File: config.mk
export PLATFORM = ihp-sg13g2
export DESIGN_NAME = apb4_reg_bridge
export DESIGN_NICKNAME = d
export VERILOG_FILES = /design/src/rtl/apb4_reg_bridge.sv
export SDC_FILE = /design/constraint.sdc
export NUM_CORES = 1
export LEC_CHECK = 0
export BUFFER_PORTS_ARGS = -buffer_cell sg13g2_buf_2
export CORE_MARGIN = 20
export CORE_UTILIZATION = 53
export CTS_CLUSTER_DIAMETER = 200
export DETAILED_ROUTE_END_ITERATION = 12
export PLACE_DENSITY = 0.9
export SLEW_MARGIN = 20
export SYNTH_ARGS = -nofsm -noshare
export SYNTH_HDL_FRONTEND = slang
export SYNTH_SLANG_ARGS = --single-unit
export TNS_END_PERCENT = 20
File: constraint.sdc
create_clock -name pclk -period 2.3 [get_ports pclk]
set_clock_uncertainty 0.15 [all_clocks]
set_input_delay 0.345 -clock pclk [delete_from_list [all_inputs] [get_ports pclk]]
set_output_delay 0.345 -clock pclk [all_outputs]
set_load 0.01 [all_outputs]
File: src/rtl/apb4_reg_bridge.sv
// APB4 slave to simple req/ack register bus bridge.
// Each APB transfer becomes one held request with a bounded ack wait, a misalignment check and an error counter.
`timescale 1ns/1ps
module apb4_reg_bridge #(
    parameter int ADDR_WIDTH     = 32,
    parameter int DATA_WIDTH     = 32,
    parameter int TIMEOUT_CYCLES = 16
) (
    input  logic                  pclk,
    input  logic                  presetn,
    input  logic                  psel,
    input  logic                  penable,
    input  logic                  pwrite,
    input  logic [ADDR_WIDTH-1:0] paddr,
    input  logic [DATA_WIDTH-1:0] pwdata,
    output logic [DATA_WIDTH-1:0] prdata,
    output logic                  pready,
    output logic                  pslverr,
    output logic                  reg_req,
    output logic                  reg_we,
    output logic [ADDR_WIDTH-1:0] reg_addr,
    output logic [DATA_WIDTH-1:0] reg_wdata,
    input  logic                  reg_ack,
    input  logic [DATA_WIDTH-1:0] reg_rdata,
    input  logic                  reg_err,
    output logic [7:0]            err_cnt
);
    localparam int CNT_W = $clog2(TIMEOUT_CYCLES + 1);

    typedef enum logic [1:0] {IDLE, REQ, RESP} state_t;

    state_t           r_state;
    logic [CNT_W-1:0] r_tcnt;
    logic             r_aband;
    logic             w_tmo;
    logic             w_drop;

    assign w_tmo  = (r_tcnt == CNT_W'(TIMEOUT_CYCLES));
    // Master gave up on this transfer: finish the register access but never answer it.
    assign w_drop = r_aband | ~psel;

    always_ff @(posedge pclk or negedge presetn) begin
        if (!presetn) begin
            r_state   <= IDLE;
            r_tcnt    <= '0;
            r_aband   <= 1'b0;
            prdata    <= '0;
            pready    <= 1'b0;
            pslverr   <= 1'b0;
            reg_req   <= 1'b0;
            reg_we    <= 1'b0;
            reg_addr  <= '0;
            reg_wdata <= '0;
            err_cnt   <= '0;
        end else begin
            case (r_state)
                IDLE: begin
                    if (psel && !penable) begin
                        reg_we    <= pwrite;
                        reg_addr  <= paddr;
                        reg_wdata <= pwdata;
                        r_aband   <= 1'b0;
                        if (paddr[1:0] == 2'b00) begin
                            reg_req <= 1'b1;
                            r_tcnt  <= CNT_W'(1);
                            r_state <= REQ;
                        end else begin
                            pready  <= 1'b1;
                            pslverr <= 1'b1;
                            prdata  <= '0;
                            r_state <= RESP;
                        end
                    end
                end
                REQ: begin
                    if (!psel) r_aband <= 1'b1;
                    // Ack is checked first so an ack on the final cycle beats the timeout.
                    if (reg_ack || w_tmo) begin
                        reg_req <= 1'b0;
                        r_tcnt  <= '0;
                        if (w_drop) begin
                            r_state <= IDLE;
                        end else begin
                            r_state <= RESP;
                            pready  <= 1'b1;
                            if (reg_ack) begin
                                prdata  <= reg_we ? '0 : reg_rdata;
                                pslverr <= reg_err;
                            end else begin
                                prdata  <= '0;
                                pslverr <= 1'b1;
                            end
                        end
                    end else begin
                        r_tcnt <= r_tcnt + CNT_W'(1);
                    end
                end
                RESP: begin
                    if (!psel || penable) begin
                        r_state <= IDLE;
                        pready  <= 1'b0;
                        pslverr <= 1'b0;
                        prdata  <= '0;
                        if (psel && pslverr && err_cnt != 8'hFF)
                            err_cnt <= err_cnt + 8'd1;
                    end
                end
                default: r_state <= IDLE;
            endcase
        end
    end
endmodule

==> results.cfg, run 1 <==
[outcome]
status = finished, violations left
failed_checks = max-fanout violations

[global_routing]
grt_first_pass_wirelength_um = 38910
antenna_violations_before_repair = 0
number_of_global_route_vias_before_repair = 4675
grt_overflow = 0
grt_use_total_pct = 12.59
grt_start_max_net_pins = 17

[floorplan]
die_x_um = 167.7
num_rows = 33
die_height_um = 167.7
placeableCoreArea_um2 = 15870
ios = 211
starting_density_pct = 54.45
die-area_um2 = 28120
taps = 0

[synthesis]
muxShareOfSynthArea_pct = 13.86
count_of_distinct_cell_types_in_the_synthesized_netlist = 30
synth-xor-area-share_pct = 1.344
yosysWarnings = 1
post_synthesis_compound_gate_area_fraction_pct = 6.907
synthesis.instances = 347
synth_seq_cells = 116
synth_area_per_cell_um2 = 24.90
largest_family_of_logic_cells_by_synthesized_area = multiplexers
total_nets_after_synthesis = 450
synth_simple_gate_area_share_pct = 8.526
synth_area_um2 = 8640
synth_seq_area_share_pct = 65.77

[power_and_ir_drop]
p_comb_share_pct = 14.7
power.static_leakage_uw = 0.3198
ir_worst_vdd_mv = 7.520
share_clk_of_total_power_pct = 29.0
power_density_cells_nw_per_um2 = 448.4
p_sw_uw = 1221
share_seq_of_total_power_pct = 56.4
internal_portion_of_total_power_uw = 4668
switching_share_pct = 20.73
total_power_uw = 5890

[detailed_routing]
vias = 4423
vias_per_cell = 5.937
antenna_violating_nets_post_route = 0
drcViolationCount = 0
post_drt_wl_per_cell_um = 35.69
drt_iter0_markers = 275
drt_first_pass_iters = 4
wirelength_um = 26590

[run]
cap_violations = 0

[setup_path]
worstPathArrival_ps = 1780
crit_path_largest_cell_delay_ps = 260
path_cells = nor2b_2 > nand2_2 > nor4_2 > buf_1 > buf_1 > a21o_1
crit_family = simple AND/OR/NAND/NOR gates
critical_path_class = reg -> reg
worst_setup_path_start_kind = flop
cp_max_fo = 8
cp_common_cell = buf_1
critPathCaptureType = flop
cp_slowest_cell = dfrbpq_1
worstPathRequired_ps = 2440
worst-path-buf-inv = 2

[clock_network]
htree_num_levels = 5
clockRootBuffer = buf_4
worst_skew_pair.late_latency_ps = 410
post_cts_resize_count = 0
clock_sink_count = 116
postCtsSetupBuffers = 0
clk_pin_slew_ps = 40
clock_tree.buffer_depth = 3
cts_tree = done
cts_made_buffers = 49

[layout]
nets = 838
final_common_cell = buf_2
final_cells = 745
num_antenna_cells = 0
post_route_cells_drive_above_1_share_pct = 35.84
post-route-util_pct = 82.78
most-common-layout-cells = 210 x buf_2, 116 x dfrbpq_1, 98 x dlygate4sd3_1
synthToLayoutAreaGrowth_pct = 52.02

[placement]
port_bufs = 210
dpl.hpwl_um = 16210
place_inst = 586
globalplace.congestion = 0.6355

[sta]
fin_tns_setup_ps = 0
drv_fanout = 1
report.final.setup_viol = 0
finalHoldViolCount = 0
timing.final.crit_period_ps = 1639
period_share_pct = 71.25
timing.final.max_slew_violations = 0
grt_setup_unrepaired = no
timing_worst_slew_pin_value_ps = 315.5
clock.fmax_mhz = 610.3
max-slew-margin-rel_pct = 87.42

[hold_path]
worst_hold_path_type = in -> reg
worst paths after layout:
check	from	endpoint	slack, ps	depth (start not counted)
min in group asynchronous	presetn	reg_addr[29]	130	2
worst min register to register	err_cnt[3]	err_cnt[3]	140	1
worst max register to register	r_state[0]	prdata[21]	660	6
worst max-delay path	r_state[0]	prdata[21]	660	6
max in group asynchronous	presetn	reg_wdata[14]	1330	4
worst min-delay path	psel	r_state[1]	40	3
metal layers:
| metal | routed length (µm) | global-route usage (%) | part of all wire [%] | vias up |
|---|---|---|---|---|
| Metal5 | 3 | 0 | 0.011 | - |
| Metal3 | 11040 | 18.28 | 42 | 183 |
| Metal2 | 13970 | 32.59 | 53 | 2155 |
| Metal1 | - | - | - | 2083 |
| Metal4 | 1574 | 1.406 | 5.9 | 2 |
what timing repair did:
item / in CTS / in global routing
endpoints found under the setup margin: 0 / 0
hold buffers: 98 / 0
endpoints found under the hold margin: 98 / 0
synth_stat cells:
library cell,number,area [µm²]
a21oi_1,9,81.65
or2_2,1,10.89
nand2_1,9,65.32
buf_1,1,7.258
buf_8,6,141.5
xor2_1,2,29.03
and2_1,1,9.072
and3_1,1,12.70
nor3_1,2,18.14
nand2_2,1,10.89
nand3_1,5,45.36
nor4_2,1,21.77
nand2b_1,4,36.29
o21ai_1,4,36.29
dfrbpq_1,116,5683
nor2b_2,3,38.10
nor2b_1,36,326.6
inv_1,12,65.32
buf_4,6,87.09
or2_1,1,9.072
a21o_1,32,406.4
nor2_1,10,72.58
nand4_1,4,43.55
a22oi_1,4,43.39
xnor2_1,6,87.09
a221oi_1,1,14.52
a21oi_2,1,14.52
and4_2,1,16.33
buf_2,1,9.072
mux2_1,66,1198
worst min-delay path: cells and delay by family:
kind	cells	cell delay, ps
buffers and inverters	1	80
and+or+nand+nor	2	130
registers in the layout, indices dropped and copies added, names as in the netlist:
register and cells:
pready 1, reg_we 1, prdata 32, reg_req 1
reg_addr 32, r_tcnt 5, reg_wdata 32, pslverr 1
r_state 2, err_cnt 8, r_aband 1
cell type report:
class                   count  area (µm²)
multi-input cells         205        2647
inverters                  12       65.32
repair buffers            351        3818
fillers                   462        2732
flip-flops and latches    116        5683
clock buffers              49       856.4
clock inverters            12       65.32
per-stage QoR:
stage	hold WS (ps)	area (µm²)	setup WS, ps
finish	36.69	13130	661.3
global route	18.04	13130	524.6
CTS	14.09	13130	693.8
detailed placement	139.3	10610	518.0
global placement	130.5	10610	600.7
floorplan	144.3	8640	1015
power groups by stage:
stage                     clock [µW]  combinational (µW)  sequential [µW]
after floorplan                    0                 273             3340
after global placement             0                 689             3300
after detailed placement           0                 720             3310
after CTS                       1670                 824             3290
after global routing            1820                 914             3340
final                           1710                 865             3320
cells by family (layout without fill, tap and decap cells):
logic type | Yosys count | in the layout
muxes | 66 | 66
and+or+nand+nor | 80 | 80
xor gates and xnor gates | 8 | 8
buffers and inverters | 26 | 424
DFF | 116 | 116
AOI/OAI and AO/OA | 51 | 51
Note: power is estimated with default switching activity, not from simulation.
==> run 2, diff against run 1 <==
CORE_UTILIZATION = 44   (was 53)
PLACE_DENSITY = 0.79   (was 0.9)
clock period = 1.4 ns   (was 2.3 ns; I/O delays follow)
==> run 2 against run 1 <==
Compared with the run above:
- hold slack improved by 0.62 ps
- power increased by 97%
- highest routed layer is now Metal4
- design area increased by 7.6%
- the flow still finishes with violations (max-fanout violations)
- critical path depth unchanged
- die area increased by 15%
- cell count increased by 2.0%
- sequential power increased by 64%
- non-clock buffer count increased by 15
- largest power group unchanged
==> results.cfg, run 2 (same netlist as run 1, synthesis figures left out) <==
[sta]
period_share_pct = 93.52
fin_tns_setup_ps = 0
drv_fanout = 1
clock.fmax_mhz = 763.8
timing.final.max_slew_violations = 0
grt_setup_unrepaired = yes
timing_worst_slew_pin_value_ps = 242.6
timing.final.crit_period_ps = 1309
fin_hold_ws_ps = 37.31
finalHoldViolCount = 0
report.final.setup_viol = 0
max-slew-margin-rel_pct = 90.32

[power_and_ir_drop]
power.static_leakage_uw = 0.4748
ir_worst_vdd_mv = 11.71
power_density_cells_nw_per_um2 = 822.5

[layout]
final.fill_count = 674
biggestRegsByFlops = prdata (32), reg_addr (32), reg_wdata (32)
post_route_cells_drive_above_1_share_pct = 38.16
nets = 853
post-route-cell-area_um2 = 14130
num_antenna_cells = 0
regArea_um2 = 5685
most-common-layout-cells = 219 x buf_2, 115 x dfrbpq_1, 102 x dlygate4sd3_1
final_common_cell = buf_2
multi_input_area_um2 = 2651
synthToLayoutAreaGrowth_pct = 63.50

[setup_path]
crit_family = simple AND/OR/NAND/NOR gates
path_cells = nor2_1 > nand4_1 > buf_1 > a221oi_1 > nand3_1 > o21ai_1
worstPathArrival_ps = 1380
cp_slowest_cell = dfrbpq_1
worst_setup_path_start_kind = flop
worst-path-buf-inv = 1
crit_path_largest_cell_delay_ps = 210
path_depth = 6
critPathCaptureType = flop
critical_path_class = reg -> reg
worst-r2r-cell-count = 6
r2r_setup_slack_ps = 90
worstPathRequired_ps = 1470
cp_max_fo = 5

[run]
cap_violations = 0

[global_routing]
grt_overflow = 0
grt_use_total_pct = 10.17
grt_first_pass_wirelength_um = 36730
number_of_global_route_vias_before_repair = 4611
antenna_violations_before_repair = 0
grt_start_max_net_pins = 17

[outcome]
status = finished, violations left
failed_checks = max-fanout violations

[hold_path]
whs_path_depth = 4
worst_hold_path_type = in -> reg

[floorplan]
starting_density_pct = 45.46
taps = 0
die_height_um = 180.1
ios = 211
die-area_um2 = 32450
num_rows = 36
placeableCoreArea_um2 = 19010
die_x_um = 180.1

[detailed_routing]
vias_per_cell = 5.553
vias = 4220
drt_first_pass_iters = 4
drt_iter0_markers = 192
wirelength_um = 24450
drcViolationCount = 0
post_drt_wl_per_cell_um = 32.18
antenna_violating_nets_post_route = 0

[clock_network]
cts_tree = done
clock_tree.buffer_depth = 3
htree_num_levels = 5
worst_skew_pair.late_latency_ps = 360
postCtsSetupBuffers = 0
clk_pin_slew_ps = 20
clock_sink_count = 116
cts_made_buffers = 49
clockRootBuffer = buf_8

[placement]
port_bufs = 210
globalplace.congestion = 0.6210
post_dp_cell_area_um2 = 10880
dpl.hpwl_um = 15760
[run 2: changes by cell type in the layout (fill, tap and decap cells not counted), sizes merged]
cell         delta
dlygate4sd3     +4
buf            +11
[run 2: worst paths after layout]
path                       startpoint       endpoint
setup / recovery            r_tcnt[0]        pslverr
max in group asynchronous     presetn  reg_wdata[25]
setup reg to reg            r_tcnt[0]        pslverr
hold reg to reg            err_cnt[3]     err_cnt[3]
min in group asynchronous     presetn     prdata[25]
hold / removal                   psel         pready
[run 2: worst reg2reg max path, stage by stage (launching register included)]
cell and delay (ps):
dfrbpq_1 210, nor2_1 80, nand4_1 170, buf_1 120, a221oi_1 140, nand3_1 160, o21ai_1 130
[run 2: power by group]
part	total, µW	switching, µW	internal [µW]
combinational	1440	594	847
sequential	5440	261	5180
clock	4740	1340	3400
[run 2: timing repair]
item | in CTS | in global routing
hold endpoints to repair | 105 | 0
setup endpoints to repair | 0 | 19
hold buffers | 102 | 0
resized for setup | 0 | 3
[run 2: layout make-up]
| type | count | share of cell area (%) |
|---|---|---|
| Sequential cell | 116 | 40.24 |
| Timing Repair Buffer | 366 | 29.42 |
| Multi-Input combinational cell | 205 | 18.76 |
| Clock buffer | 49 | 10.65 |
| Clock inverter | 12 | 0.4624 |
| Inverter | 12 | 0.4624 |
[run 2: per-layer routing]
metal   track usage (%)  wire (µm)
Metal3            15.05      10270
Metal4          0.08230        596
Metal5                0          0
Metal2            26.94      13590
[run 2: through the flow]
step                      utilization (%)  std cells  total power, µW  setup slack, ps
after floorplan                         -        347             5935            161.9
after global placement              57.26        597             6633            71.88
after detailed placement            57.26        597             6667            50.62
after CTS                           74.28        760            11580            59.40
after global routing                74.32        760            11990           -12.27
final                               74.32        760            11620            90.67
==> run 3, diff against run 2 <==
CAP_MARGIN = 10   (was default)
CORE_MARGIN = 22   (was 20)
HOLD_SLACK_MARGIN = 0.15   (was default)
==> run 3 against run 2 <==
Compared with the run above:
- flip-flop and latch count unchanged
- utilization increased by 0.50 points
- die area rose by 4.5%
- via count rose by 4.8%
- cell count is 1.6% higher
- first-iteration DRC count is 0.52% lower
- global-route usage is essentially flat
- largest cell class unchanged
- power rose by 0.66%
- largest power group unchanged
- the run still ends with max-fanout violations unresolved
- setup slack got worse by 30 ps
- hold slack better by 120 ps
- count of clock-buffer cells in the layout unchanged
==> results.cfg, run 3 (same netlist as run 1, synthesis figures left out) <==
[detailed_routing]
drt_first_pass_iters = 4
vias = 4421
drcViolationCount = 0
wirelength_um = 25740
antenna_violating_nets_post_route = 0
drt_iter0_markers = 191
vias_per_cell = 5.727
post_drt_wl_per_cell_um = 33.34

[clock_network]
clock_tree.buffer_depth = 3
clk_pin_slew_ps = 30
clockRootBuffer = buf_8
htree_num_levels = 5
cts_tree = done
cts_made_buffers = 49
worst_skew_pair.late_latency_ps = 360
clock_sink_count = 116

[floorplan]
placeableCoreArea_um2 = 19010
starting_density_pct = 45.46
num_rows = 36
ios = 211
die_x_um = 184.1
die_height_um = 184.1
die-area_um2 = 33900
taps = 0

[layout]
num_antenna_cells = 0
nets = 865
final_cells = 772
final.fill_count = 679
synthToLayoutAreaGrowth_pct = 64.60
most-common-layout-cells = 221 x buf_2, 114 x dfrbpq_1, 109 x dlygate4sd3_1
post_route_cells_drive_above_1_share_pct = 37.56
biggestRegsByFlops = prdata (32), reg_addr (32), reg_wdata (32)
final_common_cell = buf_2

[global_routing]
grt_start_max_net_pins = 17
grt_first_pass_wirelength_um = 37650
antenna_violations_before_repair = 0
grt_use_total_pct = 10.13
grt_overflow = 0
number_of_global_route_vias_before_repair = 4692

[placement]
globalplace.congestion = 0.6381
dpl.hpwl_um = 16480
place_inst = 597
port_bufs = 210

[setup_path]
cp_slowest_cell = dlygate4sd3_1
worst_setup_path_start_kind = input port
critical_path_class = in -> reg
worstPathRequired_ps = 1490
cp_max_fo = 8
critPathCaptureType = flop
path_cells = buf_2 > dlygate4sd3_1 > nand2b_1 > a22oi_1 > a22oi_1 > buf_8 > buf_8 > buf_8 > nor2b_1 > a21o_1
crit_family = buffers and inverters
worst-path-buf-inv = 5
worstPathArrival_ps = 1430
crit_path_largest_cell_delay_ps = 400
cp_common_cell = buf_8

[power_and_ir_drop]
power_density_cells_nw_per_um2 = 822.4
ir_worst_vdd_mv = 10.40
power.static_leakage_uw = 0.4683

[sta]
clock.fmax_mhz = 746.5
drv_fanout = 1
max-slew-margin-rel_pct = 90.23
timing.final.max_slew_violations = 0
period_share_pct = 95.69
finalHoldViolCount = 0
fin_hold_ws_ps = 154.9
timing.final.crit_period_ps = 1340
timing_worst_slew_pin_value_ps = 245.1
report.final.setup_viol = 0

[outcome]
status = finished, violations left
failed_checks = max-fanout violations

[run]
cap_violations = 0

[hold_path]
worst_hold_path_type = reg -> reg
==> run 3: what timing repair did <==
item	CTS	global route
hold buffers	108	2
pin swaps	0	2
endpoints found under the setup margin	8	26
gates resized for setup	1	6
hold endpoints to repair	130	5
setup buffers	0	5
==> run 3: per-stage QoR <==
step | worst slack, ps | cell area (µm²) | total power (µW) | util [%] | setup TNS (ps)
6_report | 60.38 | 14220 | 11700 | 74.82 | 0
5_1_grt | -3.613 | 14220 | 12030 | 74.82 | -3.613
4_1_cts | 22.44 | 14150 | 11610 | 74.47 | 0
3_5_place_dp | -118.1 | 10820 | 6673 | 56.91 | -1605
3_3_place_gp | -4.487 | 10800 | 6629 | 56.83 | -12.22
2_1_floorplan | 161.9 | 8640 | 5935 | - | 0
==> run 3: layout make-up <==
type / instances / area, µm² / area share, %
timing repair buffer: 378 / 4246 / 29.85
inverter: 12 / 65.32 / 0.4593
clock inverter: 12 / 65.32 / 0.4593
multi-input combinational: 205 / 2654 / 18.67
sequential: 116 / 5686 / 39.98
clock buffer: 49 / 1504 / 10.58
==> run 3: worst paths after layout <==
path | startpoint | slack (ps) | endpoint | cells past startpoint
max | penable | 60 | prdata[19] | 10
max in group asynchronous | presetn | 320 | reg_addr[24] | 4
min reg2reg | err_cnt[2] | 150 | err_cnt[2] | 1
min | err_cnt[2] | 150 | err_cnt[2] | 1
max reg2reg | r_state[0] | 80 | r_state[0] | 6
min in group asynchronous | presetn | 290 | reg_wdata[23] | 2
==> run 3: power breakdown <==
part           total, µW  switching, µW  internal [µW]
Sequential          5450            268           5180
Combinational       1470            615            857
Clock               4780           1370           3400
==> run 3: routing by layer <==
metal | part of all wire (%) | track usage, % | vias up | wire length (µm)
Metal2 | 53 | 25.45 | 2179 | 13680
Metal3 | 45 | 16.05 | 107 | 11520
Metal4 | 2.1 | 0.09341 | 2 | 535
Metal5 | 0.027 | 0 | - | 7
Metal1 | - | - | 2133 | -
